### config.mk
export PLATFORM = ihp-sg13g2
export DESIGN_NAME = ex_stage
export DESIGN_NICKNAME = d
export VERILOG_FILES = /design/src/rtl/ex_stage.sv
export SDC_FILE = /design/constraint.sdc
export NUM_CORES = 1
export LEC_CHECK = 0
export BUFFER_PORTS_ARGS = -buffer_cell sg13g2_buf_2
export CAP_MARGIN = 5
export CORE_UTILIZATION = 40
export DETAILED_ROUTE_END_ITERATION = 12
export SYNTH_ARGS = -nofsm -noshare
export SYNTH_HDL_FRONTEND = slang
export SYNTH_SLANG_ARGS = --single-unit
export TNS_END_PERCENT = 100
### constraint.sdc
create_clock -name clk -period 3.3 [get_ports clk]
set_input_delay 0.33 -clock clk [delete_from_list [all_inputs] [get_ports clk]]
set_output_delay 0.33 -clock clk [all_outputs]
set_load 0.01 [all_outputs]
### src/rtl/ex_stage.sv
// Execute stage: operand forwarding, ALU and the EX/MEM pipeline register.
// EMAluOut is both the registered result and the EX/MEM forwarding source.
module ex_stage #(
    parameter int WIDTH = 32,
    parameter int RW    = 5
) (
    input  logic             clk,
    input  logic             rst_n,
    input  logic             stall,
    input  logic             flush,
    input  logic [WIDTH-1:0] IERsData,
    input  logic [WIDTH-1:0] IERtData,
    input  logic [WIDTH-1:0] IEImm,
    input  logic [4:0]       IEShamt,
    input  logic             IEALUSrc,
    input  logic [3:0]       IEALUCtrl,
    input  logic [RW-1:0]    IERd,
    input  logic             IERegw,
    input  logic             IEMemR,
    input  logic             IEMemW,
    input  logic             IEMemToReg,
    input  logic [1:0]       ForwardA,
    input  logic [1:0]       ForwardB,
    input  logic [WIDTH-1:0] MWData,
    output logic [WIDTH-1:0] EMAluOut,
    output logic [WIDTH-1:0] EMStoreData,
    output logic [RW-1:0]    EMRd,
    output logic             EMRegw,
    output logic             EMMemR,
    output logic             EMMemW,
    output logic             EMMemToReg,
    output logic             EMZero
);

    typedef enum logic [3:0] {
        ALU_AND = 4'b0000,
        ALU_OR  = 4'b0001,
        ALU_ADD = 4'b0010,
        ALU_SUB = 4'b0110,
        ALU_SLT = 4'b0111,
        ALU_SLL = 4'b1000,
        ALU_SRL = 4'b1001,
        ALU_SRA = 4'b1010,
        ALU_NOR = 4'b1100,
        ALU_LUI = 4'b1101
    } alu_op_e;

    typedef enum logic [1:0] {
        FWD_IDEX  = 2'd0,
        FWD_MEMWB = 2'd1,
        FWD_EXMEM = 2'd2
    } fwd_sel_e;

    logic [WIDTH-1:0] fa;
    logic [WIDTH-1:0] fb;
    logic [WIDTH-1:0] op_b;
    logic [WIDTH-1:0] alu_res;

    // Select 3 is reserved and falls back to the ID/EX value.
    always_comb begin
        // NOTE: every always_comb output gets a default first so no path can infer a latch.
        fa = IERsData;
        case (ForwardA)
            FWD_MEMWB: fa = MWData;
            FWD_EXMEM: fa = EMAluOut;
            default:   fa = IERsData;
        endcase
    end

    always_comb begin
        fb = IERtData;
        case (ForwardB)
            FWD_MEMWB: fb = MWData;
            FWD_EXMEM: fb = EMAluOut;
            default:   fb = IERtData;
        endcase
    end

    assign op_b = IEALUSrc ? IEImm : fb;

    always_comb begin
        alu_res = '0;
        case (alu_op_e'(IEALUCtrl))
            ALU_AND: alu_res = fa & op_b;
            ALU_OR:  alu_res = fa | op_b;
            ALU_ADD: alu_res = fa + op_b;
            ALU_SUB: alu_res = fa - op_b;
            ALU_SLT: alu_res = {{(WIDTH-1){1'b0}}, ($signed(fa) < $signed(op_b))};
            ALU_SLL: alu_res = op_b << IEShamt;
            ALU_SRL: alu_res = op_b >> IEShamt;
            ALU_SRA: alu_res = $signed(op_b) >>> IEShamt;
            ALU_NOR: alu_res = ~(fa | op_b);
            ALU_LUI: alu_res = op_b << 16;
            default: alu_res = '0;
        endcase
    end

    // Priority: reset > flush > stall > load.
    always_ff @(posedge clk or negedge rst_n) begin
        // NOTE: sequential state uses non-blocking assignments so all fields update together.
        if (!rst_n) begin
            EMAluOut    <= '0;
            EMStoreData <= '0;
            EMRd        <= '0;
            EMRegw      <= 1'b0;
            EMMemR      <= 1'b0;
            EMMemW      <= 1'b0;
            EMMemToReg  <= 1'b0;
            EMZero      <= 1'b0;
        end else if (flush) begin
            EMAluOut    <= '0;
            EMStoreData <= '0;
            EMRd        <= '0;
            EMRegw      <= 1'b0;
            EMMemR      <= 1'b0;
            EMMemW      <= 1'b0;
            EMMemToReg  <= 1'b0;
            EMZero      <= 1'b0;
        end else if (!stall) begin
            EMAluOut    <= alu_res;
            EMStoreData <= fb;
            EMRd        <= IERd;
            EMRegw      <= IERegw;
            EMMemR      <= IEMemR;
            EMMemW      <= IEMemW;
            EMMemToReg  <= IEMemToReg;
            EMZero      <= (alu_res == '0);
        end
    end

endmodule

# Yosys cells after proc, flatten, opt, wreduce, memory -nomap -nowiden
# Cells that the tools add are included.
classes:
  mux: 20
  reduce_logical: 2
  bitwise_logic: 3
  n_addsub: 2
  n_eq_ne: 14
  shift: 3
  magnitude_cmp: 1
ops:
  columns: ["op", "count"]
  rows:
  - ["32-bit one-hot mux with 10 select lines", 1]
  - ["32-bit two-way mux", 5]
  - ["32-bit one-hot mux with 2 select lines", 2]
  - ["32-bit adder", 1]
  - ["32-bit AND", 1]
  - ["32-bit zero test", 1]
  - ["32-bit < comparator", 1]
  - ["32-bit NOT", 1]
  - ["32-bit bitwise OR", 1]
  - ["32-bit by 5-bit left shift with 32-bit output", 1]
  - ["32-bit by 5-bit >> shifter with 32-bit output", 1]
  - ["32-bit by 5-bit >>> shifter with 32-bit output", 1]
  - ["32-bit subtractor", 1]
  - ["4-bit == test (second input constant)", 5]
  - ["1-bit two-way mux", 10]
  - ["5-bit two-way mux", 2]
  - ["4-bit by 3-bit == test with 1-bit output (second input constant)", 2]
  - ["2-bit by 1-bit == test with 1-bit output (second input constant)", 2]
  - ["2-bit == test (second input constant)", 2]
  - ["4-bit by 1-bit == test with 1-bit output (second input constant)", 1]
  - ["4-bit by 2-bit == test with 1-bit output (second input constant)", 1]
  - ["4-bit zero test", 1]
  - ["2-bit by 1-bit inequality test with 1-bit output (second input constant)", 1]
totals:
  elab_cells: 53
  register_bits: 74

# Longest topological paths before layout
# Gate-level depths: netlist of run 1.
logic_depth:
  word_depth: 9
  depth_mapped: 29
  ltp_nobuf: 18

# Worst setup path before layout of run 1
# OpenSTA, ideal clock, no wires.
synth_timing:
  kind: "input-to-reg"
  start: "input port ForwardA[1]"
  end: "register EMZero"
  required_time_ns: 3.171
  stages: 25
  setup_ns: 0.129
  slack_ns: -0.138
  arrival_ns: 3.309
  path_cell_list: "buf_8 buf_16 mux2_1 mux2_1 buf_2 buf_4 and2_1 a221oi_1 buf_2 or4_1 buf_2 a21oi_1 nor4_2 a221oi_1 nor4_2 buf_4 mux2_1 a221oi_1 nand4_1 nor4_2 nand4_1 nor4_1 and4_1 nand3_1 o21ai_1"
synth_via:
  elab_chain_cells: 8
synth_lines:
  columns: ["element", "line_no", "text"]
  rows:
  - ["start: declaration", "22", "input logic [1:0] ForwardA,"]
  - ["2-bit == test / 2-bit by 1-bit == test with 1-bit output (equally long branches)", "63", "case (ForwardA)"]
  - ["32-bit one-hot mux with 2 select lines (*)", "63", null]
  - ["parallel branches: the longest is 2 deep, another holds 32-bit subtractor", null, null]
  - ["32-bit one-hot mux with 10 select lines (*)", "83", "case (alu_op_e'(IEALUCtrl))"]
  - ["32-bit zero test (*)", "127", "EMZero <= (alu_res == '0);"]
  - ["1-bit two-way mux (*)", "119", "end else if (!stall) begin"]
  - ["1-bit two-way mux (*)", "110", "end else if (flush) begin"]
  - ["end signal: assignment", "127", null]
  - ["end: declaration", "32", "output logic EMZero"]
# Mark *: on every way between the ends. The select of a mux whose other input is x is not followed.
# A chain may end at the register's enable or synchronous reset.

# Final worst setup path of run 1
layout_timing:
  start: "input port ForwardB[1]"
  end: "register EMZero"
layout_via:
  elab_chain_cells: 9
layout_lines:
  columns: ["element", "line_no", "text"]
  rows:
  - ["start: declaration", "23", "input logic [1:0] ForwardB,"]
  - ["2-bit == test / 2-bit by 1-bit == test with 1-bit output (equally long branches)", "72", "case (ForwardB)"]
  - ["32-bit one-hot mux with 2 select lines (*)", "72", null]
  - ["32-bit two-way mux (*)", "79", "assign op_b = IEALUSrc ? IEImm : fb;"]
  - ["parallel branches: the longest is 2 deep, another holds 32-bit subtractor", null, null]
  - ["32-bit one-hot mux with 10 select lines (*)", "83", null]
  - ["32-bit zero test (*)", "127", null]
  - ["1-bit two-way mux (*)", "119", null]
  - ["1-bit two-way mux (*)", "110", null]
# Marks and branches as above.

==> results of run 1 <==
-- cell families (layout without fill, tap and decap cells) --
family | count (synthesis) | in the layout | synth area share, %
and+or+nand+nor | 1043 | 1043 | 31.1
AOI/OAI and AO/OA | 585 | 585 | 20.5
buffers and inverters | 370 | 1446 | 12.5
muxes | 278 | 278 | 21.6
DFF | 74 | 74 | 12.4
xor gates and xnor gates | 38 | 38 | 1.88
-- path summary, 6_finish.rpt --
check,from,cells past startpoint,to
setup / recovery,ForwardB[1],24,EMZero
hold / removal,IERegw,3,EMRegw
setup reg to reg,EMAluOut[27],21,EMZero
hold reg to reg,EMRd[2],2,EMRd[2]
max in group asynchronous,rst_n,5,EMStoreData[10]
min in group asynchronous,rst_n,1,EMMemW
-- worst max-delay path: stages --
cell and delay (ns):
buf_16 0.06, buf_16 0.08, buf_2 0.12, mux2_1 0.19
o21ai_1 0.13, or2_1 0.15, buf_2 0.13, buf_2 0.09
buf_2 0.10, mux4_1 0.26, nand2_1 0.08, nand4_1 0.06
nand4_1 0.20, a221oi_1 0.19, nand4_1 0.21, nor4_2 0.18
buf_2 0.12, nand4_1 0.19, nor4_2 0.14, nand4_1 0.24
nor4_2 0.19, and4_1 0.16, nand3_1 0.09, o21ai_1 0.11
-- routing by layer --
layer / global-route usage [%] / wire, um / up-vias
Metal1: - / - / 10800
Metal2: 34.1 / 47700 / 10800
Metal3: 22.4 / 45900 / 1718
Metal4: 2.79 / 13200 / 76
Metal5: 0.147 / 765 / -
-- per-stage QoR --
step / cell area, um2 / setup TNS (ns)
after floorplan: 29300 / 0
after global placement: 36500 / -2.67
after detailed placement: 36500 / -3.64
after CTS: 38500 / -0.175
after global routing: 38900 / -2.11
final: 38900 / -0.907
-- timing repair --
item / CTS / global route
pin swaps: 50 / 63
hold endpoints to repair: 0 / 0
setup endpoints to repair: 5 / 10
gates resized for setup: 51 / 48
setup buffers: 113 / 42
-- area by class of cell --
class | instances | area [um2]
sequential | 74 | 3630
multi-input combinational | 1944 | 22300
fill | 4376 | 33600
clock inverter | 6 | 32.7
clock buffer | 17 | 749
inverter | 40 | 225
timing repair buffer | 1383 | 11900
-- registers in the layout, indices dropped and copies added (netlist names) --
name	flops
EMAluOut	32
EMStoreData	32
EMRd	5
EMMemR	1
EMMemToReg	1
EMMemW	1
EMRegw	1
EMZero	1
-- power breakdown --
part | total [mW] | internal [mW] | switching [mW]
Sequential | 1.32 | 1.29 | 0.0281
Combinational | 2.84 | 1.30 | 1.54
Clock | 1.10 | 0.734 | 0.364
-- placed cells by master (no fill, tap or decap), types with 4 or more instances in the layout --
master and count:
a21o_1 45, a21oi_1 179, a21oi_2 25, a221oi_1 72, a22oi_1 41, and2_1 61
and3_1 10, and4_1 12, buf_1 945, buf_16 24, buf_2 353, buf_4 32
buf_8 46, dfrbpq_1 73, inv_1 42, inv_2 4, mux2_1 204, mux2_2 11
mux4_1 63, nand2_1 198, nand2b_1 102, nand3_1 68, nand3b_1 9, nand4_1 30
nor2_1 286, nor2_2 16, nor2b_1 37, nor3_1 94, nor3_2 9, nor4_1 33
nor4_2 23, o21ai_1 220, or2_1 25, or3_1 10, or4_1 12, xnor2_1 29
xor2_1 9
==> metrics.md, run 1 <==
| Metric | Value |
|---|---|
| HPWL after DPL | 89800 um |
| Synth Warn # | 1 |
| Cell row count | 71 |
| Commonest cells in the synthesized netlist | 292 x nor2_1, 220 x o21ai_1, 210 x mux2_1 |
| Required arrival time at the worst endpoint | 3.49 ns |
| Top post-synthesis cells by area | mux2_1 13%, dfrbpq_1 12%, mux4_1 8.2%, nor2_1 7.2%, o21ai_1 6.8% |
| Type of destination of the critical path | flip-flop |
| Maximum number of pins on one net before global-route repair | 17 |
| Total standard cell area after synthesis | 29300 um2 |
| Nature of the critical path startpoint | input port |
| Share of final-layout standard cells stronger than drive strength 1 | 16.0% |
| Worst setup path class | in2reg |
| Global-route wire length before repair | 158000 um |
| Number of buffers inserted during clock tree synthesis | 17 |
| Y dimension of the die | 306 um |
| Most frequent cell after synthesis | nor2_1 |
| Clock latency on the worst-skew pair | 0.32 ns |
| Clock net sink count | 74 |
| Leakage power of the design | 2310 nW |
| Total via count after detailed routing | 23300 |
| Number of buffers added on ports | 228 |
| Setup violators final | 7 |
| Synthesized netlist net count | 2543 |
| Maximum number of buffers from clock root to sink | 2 |
| Max Fclk | 0.275 GHz |
| Number of pins exceeding their max-slew limit in the final report | 0 |
| Number of antenna violations at the first check in global routing | 0 |
| Minimum setup slack after placement | -0.833 ns |
| Transition time at the pin with the least slew margin | 0.496 ns |
| Clock tree from TritonCTS | built |
| Number of hold violations in the final report | 0 |
| Final hold slack | 0.195 ns |
| Final Non-Filler Cells | 3464 |
| Vias in the first global route | 22000 |
| Final period util | 110% |
| Wire per inst | 31.0 um |
| Top flip-flop cell by instance count after synthesis | dfrbpq_1 |
| Post-route DRC violation count | 0 |
| Number of well taps | 0 |
| Final RePlAce weighted congestion | 0.618 |
| Outcome | finished, violations left |
| Nets@finish | 3615 |
| I/O pin count | 229 |
| Post-CTS Hold Buffers | 0 |
| Number of H-tree levels | 4 |
| # Max-Cap Violations | 0 |
| Antenna diodes | 0 |
| Synth unique cells | 41 |
| Minimum clock period | 3.64 ns |
| Effective utilization at floorplan | 40.4% |
| Unrepaired setup endpoints after global routing | true |
| Clock root buffer | buf_8 |
| Sequential area share after synthesis | 12.4% |
| Register bit count reported by yosys | 74 |
| Final core area utilization | 53.6% |
| Die Outline Area | 93400 um2 |
| Via/cell ratio | 6.73 |
| Cell taking the most area after synthesis | mux2_1 |
| All-Layer GR Usage | 14.5% |
| Syn_area_per_cell | 12.3 um2 |
| Worst setup slack after layout | -0.338 ns |
| Worst VDD drop | 3.10 mV |
| Synthesized instance count | 2388 |
| Post-layout total power | 5.25 mW |
| Pre-antenna DRT Iters | 6 |
| Violated checks | fanout limit, setup timing |
| Die X | 306 um |
| Worst Skew | 0.0243 ns |
| GRT Residual Overflow | 0 |
| Clk slew on worst S/H paths | 0.03 ns |
| Initial DRC count | 2379 |
| Crit path max fanout | 8 |
| Yosys top cell area share | 13.0% |
| Slack of the worst reg-to-reg path | -0.23 ns |
| Power density over cell area | 135 nW/um2 |
| Path category of the worst min-delay check | in2reg |
| Slew headroom | 80.2% |
| Critical path data arrival time | 3.83 ns |
| Instance count after placement with tap cells included | 3303 |
| Antenna-violating nets left | 0 |
| Number of max-fanout violations in the final report | 1 |
| Syn-to-layout area delta | 32.8% |
| Area of the core | 72500 um2 |
| Final wirelength | 108000 um |
(Power assumes the default switching activity.)
==> run 2, diff against run 1 <==
==> constraint.sdc (replaced) <==
create_clock -name clk -period 3.55 [get_ports clk]
set_input_delay 0.355 -clock clk [delete_from_list [all_inputs] [get_ports clk]]
set_output_delay 0.355 -clock clk [all_outputs]
set_load 0.01 [all_outputs]
==> run 2 against run 1 <==
Effect of this change:
- the flow still finishes with violations (fanout limit, setup timing)
- first-iteration DRC count decreased by 23%
- critical path depth increased by 1
- non-clock buffer count fell by 185
- clock power shrank 7%
- cell count fell by 5.3%
- setup slack better by 0.18 ns
==> metrics.md, run 2 (synthesized netlist as in run 1, its figures left out) <==
| Metric | Value |
|---|---|
| Critical path data arrival time | 3.87 ns (+0.04 ns) |
| Final non-filler cell area | 37000 um2 (-4.8%) |
| Share of final-layout standard cells stronger than drive strength 1 | 15.6% (-0.47 points) |
| Transition time at the pin with the least slew margin | 0.880 ns (+0.383 ns) |
| Worst Skew | 0.0140 ns (-0.0103 ns) |
| Type of destination of the critical path | flip-flop |
| Number of buffers added on ports | 228 (unchanged) |
| Crit path max fanout | 8 (unchanged) |
| Number of H-tree levels | 4 (unchanged) |
| Initial DRC count | 1834 (-23%) |
| GRT Residual Overflow | 0 (unchanged) |
| Maximum number of buffers from clock root to sink | 2 (unchanged) |
| Number of pins exceeding their max-slew limit in the final report | 0 (unchanged) |
| Hold path cells | 3 (unchanged) |
| Area of the core | 72500 um2 (unchanged) |
| Power density over cell area | 128 nW/um2 (-5.5%) |
| Via/cell ratio | 6.76 (+0.41%) |
| Wire per inst | 31.6 um (+1.6%) |
| Effective utilization at floorplan | 40.4% (unchanged) |
| Number of well taps | 0 (unchanged) |
| Clock tree from TritonCTS | built |
| Syn-to-layout area delta | 26.5% |
| DP Area | 35100 um2 (-3.8%) |
| Count of fill cells added during filler insertion | 4443 (+1.5%) |
| Required arrival time at the worst endpoint | 3.72 ns (+0.23 ns) |
| Max Fclk | 0.270 GHz |
| Reg2reg path depth | 21 (unchanged) |
| Slew headroom | 64.9% (-15 points) |
| Unrepaired setup endpoints after global routing | true |
| Worst VDD drop | 3.15 mV (+1.8%) |
| Worst setup path class | in2reg |
| Total negative slack | -0.153 ns (+0.754 ns) |
| Worst path depth | 25 (+4.2%) |
| Endpoint of the most critical register-to-register path | EMZero |
| Startpoint of the lowest-slack register-to-register path | EMAluOut[2] |
| Antenna diodes | 0 (unchanged) |
| Outcome | finished, violations left |
| Post-layout total power | 4.73 mW (-10%) |
| Slack of the worst reg-to-reg path | -0.06 ns (+0.17 ns) |
| Number of antenna violations at the first check in global routing | 0 (unchanged) |
| Post-route DRC violation count | 0 (unchanged) |
| Total via count after detailed routing | 22200 (-5.0%) |
| Violated checks | fanout limit, setup timing |
| Vias in the first global route | 20800 (-5.6%) |
| Cell row count | 71 (unchanged) |
| Number of buffers inserted during clock tree synthesis | 17 (unchanged) |
| Final period util | 104% |
| Instance count after placement with tap cells included | 3160 (-4.3%) |
| Maximum number of pins on one net before global-route repair | 17 (unchanged) |
| Die X | 306 um (unchanged) |
| Path category of the worst min-delay check | in2reg |
| Final RePlAce weighted congestion | 0.643 (+4.0%) |
| Worst setup path endpoint | EMZero |
| Critical path startpoint | ForwardB[1] |
| Highest cell delay on the worst timing path | 0.27 ns (about the same) |
| Number of max-fanout violations in the final report | 1 (unchanged) |
| Final Non-Filler Cells | 3279 (-5.3%) |
| Clk slew on worst S/H paths | 0.03 ns (about the same) |
| Antenna-violating nets left | 0 (unchanged) |
| Setup violators final | 1 (-6) |
| Cell type of the slowest stage on the worst timing path | nand4_1 |
| Buffers and inverters on the worst path | 7 (unchanged) |
| Commonest non-fill, non-tap cell in the layout | buf_1 |
| Commonest cells after routing, fill and taps aside | 800 x buf_1, 337 x buf_2, 285 x nor2_1, 220 x o21ai_1, 202 x mux2_1 |
| Clock latency on the worst-skew pair | 0.31 ns (about the same) |
| HPWL after DPL | 87000 um (-3.1%) |
| Clock root buffer | buf_8 |
| Global-route wire length before repair | 151000 um (-4.7%) |
| Clock net sink count | 74 (unchanged) |
| I/O pin count | 229 (unchanged) |
| Die Outline Area | 93400 um2 (unchanged) |
| Regs by FF count | EMAluOut (32), EMStoreData (32), EMRd (5) |
| Leakage power of the design | 2420 nW (+4.4%) |
| Number of hold violations in the final report | 0 (unchanged) |
| Kind of cell adding the most delay to the critical path | simple AND/OR/NAND/NOR gates |
| Final wirelength | 103000 um (-3.8%) |
| All-Layer GR Usage | 13.9% (-0.61 points) |
| Post-CTS Hold Buffers | 0 (unchanged) |
| Final core area utilization | 51.1% (-2.6 points) |
| Worst setup slack after layout | -0.153 ns (+0.185 ns) |
| Minimum clock period | 3.70 ns |
| Critical path's most frequent cell | nand4_1 |
| Y dimension of the die | 306 um (unchanged) |
| # Max-Cap Violations | 0 (unchanged) |
| Nets@finish | 3430 (-5.1%) |
| Pre-antenna DRT Iters | 5 (-1) |
| Nature of the critical path startpoint | input port |
run 2: cell count changes in the layout (fill, tap and decap cells not counted), sizes merged:
cell  delta
buf    -185
run 2: worst min-delay path by stage:
stage               start    endpoint  slack, ns
3_3_place_gp   EMMemToReg  EMMemToReg       0.29
4_1_cts           IERd[1]     EMRd[1]       0.20
2_1_floorplan      EMZero      EMZero       0.30
6_report          IERd[1]     EMRd[1]       0.23
5_1_grt           IERd[3]     EMRd[3]       0.19
3_5_place_dp      EMRd[2]     EMRd[2]       0.29
run 2: layer usage:
layer   vias up  GRT usage (%)  wire length (um)
Metal3     1508           22.1             45200
Metal4       61           2.07             11600
Metal5        -         0.0477               500
Metal2    10200           32.6             46200
Metal1    10400              -                 -
run 2: worst reg2reg max path: cells and delay by family (launching register included):
family          cells  stage delay [ns]
compound gates      5             0.75
flops               1             0.22
simple gates       10             1.62
mux                 3             0.50
buf+inv             3             0.37
run 2: area by class of cell:
class	instances	area, um2	share of cell area, %
clock buffers	17	749	2.02
multi-input cells	1944	22200	59.9
inverters	40	223	0.602
clock inverters	6	32.7	0.0882
flip-flops and latches	74	3630	9.81
repair buffers	1198	10200	27.5
run 2: power breakdown:
part	total (mW)	internal, mW	switching [mW]
Sequential	1.23	1.20	0.0323
Clock	1.02	0.681	0.333
Combinational	2.48	1.12	1.36
Total	4.73	3.00	1.73
run 2: stage by stage:
| stage | hold WS [ns] | setup slack (ns) |
|---|---|---|
| floorplan | 0.300 | 0.0871 |
| global placement | 0.288 | -0.540 |
| detailed placement | 0.293 | -0.627 |
| CTS | 0.201 | -0.00223 |
| global route | 0.188 | -0.286 |
| finish | 0.234 | -0.153 |
run 2: what timing repair did:
item / in CTS / in global routing
gates resized for setup: 38 / 49
pin swaps: 28 / 41
endpoints found under the setup margin: 1 / 6
setup buffers: 53 / 47
==> run 3, diff against run 2 <==
--- a/config.mk
+++ b/config.mk
@@ -7,8 +7,11 @@
 export LEC_CHECK = 0
 export BUFFER_PORTS_ARGS = -buffer_cell sg13g2_buf_2
 export CAP_MARGIN = 5
-export CORE_UTILIZATION = 40
+export CELL_PAD_IN_SITES_DETAIL_PLACEMENT = 0
+export CELL_PAD_IN_SITES_GLOBAL_PLACEMENT = 1
+export CORE_UTILIZATION = 47
 export DETAILED_ROUTE_END_ITERATION = 12
+export PLACE_DENSITY_LB_ADDON = 0.1
 export SYNTH_ARGS = -nofsm -noshare
 export SYNTH_HDL_FRONTEND = slang
 export SYNTH_SLANG_ARGS = --single-unit
==> run 3 against run 2 <==
Effect of this change:
- the run still ends with fanout limit, setup timing unresolved
- register-to-register slack worse by 0.07 ns
- final area up 1.2%
- first-iteration DRC count increased by 3.4%
- clock skew grew 0.0032 ns
- sequential share of layout area shrank 0.13 points
- global-route usage increased by 3.1 points
- sequential cell count did not move
- critical endpoint unchanged
- largest cell class unchanged
==> metrics.md, run 3 (synthesized netlist as in run 1, its figures left out) <==
| Metric | Value |
|---|---|
| Outcome | finished, violations left |
| Violated checks | fanout limit, setup timing |
| Post-route DRC violation count | 0 (unchanged) |
| Die Outline Area | 81000 um2 (-13%) |
| Number of buffers added on ports | 228 (unchanged) |
| Count of fill cells added during filler insertion | 3584 (-19%) |
| HPWL after DPL | 93300 um (+7.3%) |
| Syn-to-layout area delta | 28.0% |
| Clock power frac | 20.5% (-1.0 points) |
| Nets@finish | 3449 (+0.55%) |
| Setup violators final | 1 (unchanged) |
| Clock root buffer | buf_8 |
| Worst Skew | 0.0173 ns (+0.00325 ns) |
| Number of H-tree levels | 4 (unchanged) |
| Wire per inst | 32.9 um (+4.3%) |
| Kind of cell adding the most delay to the critical path | simple AND/OR/NAND/NOR gates |
| Worst setup slack after layout | -0.154 ns (-0.000844 ns) |
| Clock tree from TritonCTS | built |
| Via/cell ratio | 6.69 (-1.1%) |
| Maximum number of pins on one net before global-route repair | 17 (unchanged) |
| Maximum number of buffers from clock root to sink | 2 (unchanged) |
| Combinational cell fraction of total power | 53.9% (+1.4 points) |
| Number of buffers inserted during clock tree synthesis | 17 (unchanged) |
| Pre-antenna DRT Iters | 5 (unchanged) |
| Type of destination of the critical path | flip-flop |
| Regs by FF count | EMAluOut (32), EMStoreData (32), EMRd (5) |
| Reg2reg path depth | 23 (+9.5%) |
| Footprint of the multi-input gates | 22300 um2 (+0.20%) |
| Area taken by flip-flops and latches | 3630 um2 (-0.20%) |
| Clock net sink count | 74 (unchanged) |
| Final RePlAce weighted congestion | 0.620 (-3.7%) |
| Total negative slack | -0.154 ns (-0.000844 ns) |
| Minimum clock period | 3.70 ns (+0.000844 ns) |
| Worst path depth | 23 (-8.0%) |
| CP cell instances | buf_2, buf_2, buf_4, buf_1, and2_1, a21oi_2, buf_1, mux4_1, nand2_1, o21ai_1, buf_2, o21ai_1, a221oi_1, nand4_1, nor4_2, buf_2, nand4_1, nor4_2, nand4_1, nor4_2, and4_1, nand3_1, o21ai_1 |
| Hold path cells | 3 (unchanged) |
| Critical path data arrival time | 3.88 ns (about the same) |
| Transition time at the pin with the least slew margin | 0.561 ns (-0.318 ns) |
| Antenna-violating nets left | 0 (unchanged) |
| I/O pin count | 229 (unchanged) |
| Vias in the first global route | 21200 (+2.1%) |
| Proportion of power drawn by flip-flops and latches | 25.6% (-0.4 points) |
| Critical path's most frequent cell | buf_2 |
| Required arrival time at the worst endpoint | 3.72 ns (about the same) |
| Effective utilization at floorplan | 47.8% (+7.5 points) |
| Number of antenna violations at the first check in global routing | 0 (unchanged) |
| Power density over cell area | 128 nW/um2 (+0.34%) |
| Number of pins exceeding their max-slew limit in the final report | 0 (unchanged) |
| Startpoint of the lowest-slack register-to-register path | EMAluOut[0] |
| Share of final-layout standard cells stronger than drive strength 1 | 16.1% (+0.55 points) |
| GRT Residual Overflow | 0 (unchanged) |
| Number of hold violations in the final report | 0 (unchanged) |
| Clock latency on the worst-skew pair | 0.31 ns (about the same) |
| Commonest non-fill, non-tap cell in the layout | buf_1 |
| Leakage power of the design | 1680 nW (-31%) |
| Unrepaired setup endpoints after global routing | true |
| Path category of the worst min-delay check | in2reg |
| Cell type of the slowest stage on the worst timing path | a221oi_1 |
| Total via count after detailed routing | 22100 (-0.51%) |
| Worst VDD drop | 3.76 mV (+19%) |
| Net Switching | 1.76 mW (+1.8%) |
| Slack of the worst reg-to-reg path | -0.13 ns (-0.07 ns) |
| Number of max-fanout violations in the final report | 1 (unchanged) |
| Switching share of power | 36.7% (+0.098 points) |
| Critical path startpoint | IEALUSrc |
| Initial DRC count | 1896 (+3.4%) |
| Area of the core | 61200 um2 (-16%) |
| Slew headroom | 77.6% (+13 points) |
| Post-layout total power | 4.80 mW (+1.5%) |
| Y dimension of the die | 285 um (-6.9%) |
| Antenna diodes | 0 (unchanged) |
| # Max-Cap Violations | 0 (unchanged) |
| DP Area | 35700 um2 (+1.8%) |
| Nature of the critical path startpoint | input port |
| All-Layer GR Usage | 17.0% (+3.1 points) |
| Max Fclk | 0.270 GHz (about the same) |
| Final non-filler cell area | 37500 um2 (+1.2%) |
| Crit path max fanout | 8 (unchanged) |
| Global-route wire length before repair | 156000 um (+3.5%) |
| Final period util | 104% (about the same) |
| Number of well taps | 0 (unchanged) |
| Highest cell delay on the worst timing path | 0.27 ns (about the same) |
| Buffers and inverters on the worst path | 7 (unchanged) |
| Clk slew on worst S/H paths | 0.03 ns (about the same) |
| Post-CTS Hold Buffers | 0 (unchanged) |
| Commonest cells after routing, fill and taps aside | 794 x buf_1, 348 x buf_2, 289 x nor2_1, 220 x o21ai_1, 203 x mux2_1 |
| Endpoint of the most critical register-to-register path | EMZero |
| Internal power component | 3.04 mW (+1.4%) |
| Final wirelength | 109000 um (+4.9%) |
| Die X | 285 um (-6.9%) |
| Worst setup path endpoint | EMZero |
| Worst setup path class | in2reg |
| Cell row count | 65 (-8.5%) |
run 3: cell types whose count changed in the layout (fill, tap and decap cells not counted), moves of 3 or more:
cell,before,now
buf_2,337,348
buf_8,30,49
a21oi_1,180,183
nor2_2,17,13
nor2_1,285,289
nor3_2,10,13
buf_4,26,22
a21oi_2,24,21
buf_1,800,794
nor3_1,93,90
nor4_1,43,38
nor4_2,13,18
dfrbpq_1,69,73
dfrbpq_2,5,1
run 3: how the worst min path moves through the flow:
stage,start,to,slack [ns]
2_1_floorplan,EMZero,EMZero,0.30
3_3_place_gp,EMStoreData[30],EMStoreData[30],0.29
3_5_place_dp,EMStoreData[22],EMStoreData[22],0.29
4_1_cts,IEMemR,EMMemR,0.19
5_1_grt,IEMemR,EMMemR,0.17
6_report,IEMemR,EMMemR,0.24
run 3: worst reg2reg max path: stages, from the launching register on:
cell and delay (ns):
dfrbpq_2 0.22, buf_8 0.09, mux2_1 0.11, mux2_2 0.16, and2_1 0.09, a221oi_1 0.28
buf_2 0.16, or4_1 0.11, buf_1 0.09, a21oi_2 0.06, nor4_2 0.15, buf_2 0.16
xnor2_1 0.08, a221oi_1 0.17, nand4_1 0.19, nor4_2 0.19, buf_2 0.13, nand4_1 0.15
nor4_2 0.24, nand4_1 0.21, nor4_2 0.14, and4_1 0.19, nand3_1 0.08, o21ai_1 0.11
run 3: layout make-up:
type | count | area share, %
multi-input combinational | 1944 | 59.4
sequential | 74 | 9.68
timing repair buffer | 1217 | 28.3
inverter | 40 | 0.595
clock inverter | 6 | 0.0871
clock buffer | 17 | 2.00
run 3: metal layers:
layer,routed length (um),vias up,share of wire [%],GRT usage (%)
Metal5,722,-,0.67,0.196
Metal4,10400,49,9.6,2.13
Metal3,51200,1275,47,29.1
Metal2,46300,10300,43,37.4
Metal1,-,10400,-,-
run 3: timing repair:
| action | in CTS | in global routing |
|---|---|---|
| setup buffers | 32 | 37 |
| endpoints found under the hold margin | 0 | 0 |
| pin swaps | 21 | 68 |
| gates resized for setup | 23 | 53 |
| setup endpoints to repair | 2 | 6 |
run 3: power groups by stage:
stage                     logic [mW]  registers (mW)  clock network, mW
final                           2.59            1.23              0.984
after global routing            2.76            1.23               1.03
after CTS                       2.45            1.23              0.995
after detailed placement        2.40            1.24                  0
after global placement          2.36            1.24                  0
after floorplan                 1.48            1.24                  0
run 3: through the flow:
step                      utilization (%)  std cells  setup slack (ns)  hold WS, ns
after floorplan                         -       2388            0.0871        0.300
after global placement               58.4       3212            -0.439        0.288
final                                61.2       3298            -0.154        0.235
after detailed placement             58.4       3212            -0.537        0.289
after CTS                            60.2       3266          0.000843        0.192
after global routing                 61.2       3298            -0.183        0.168
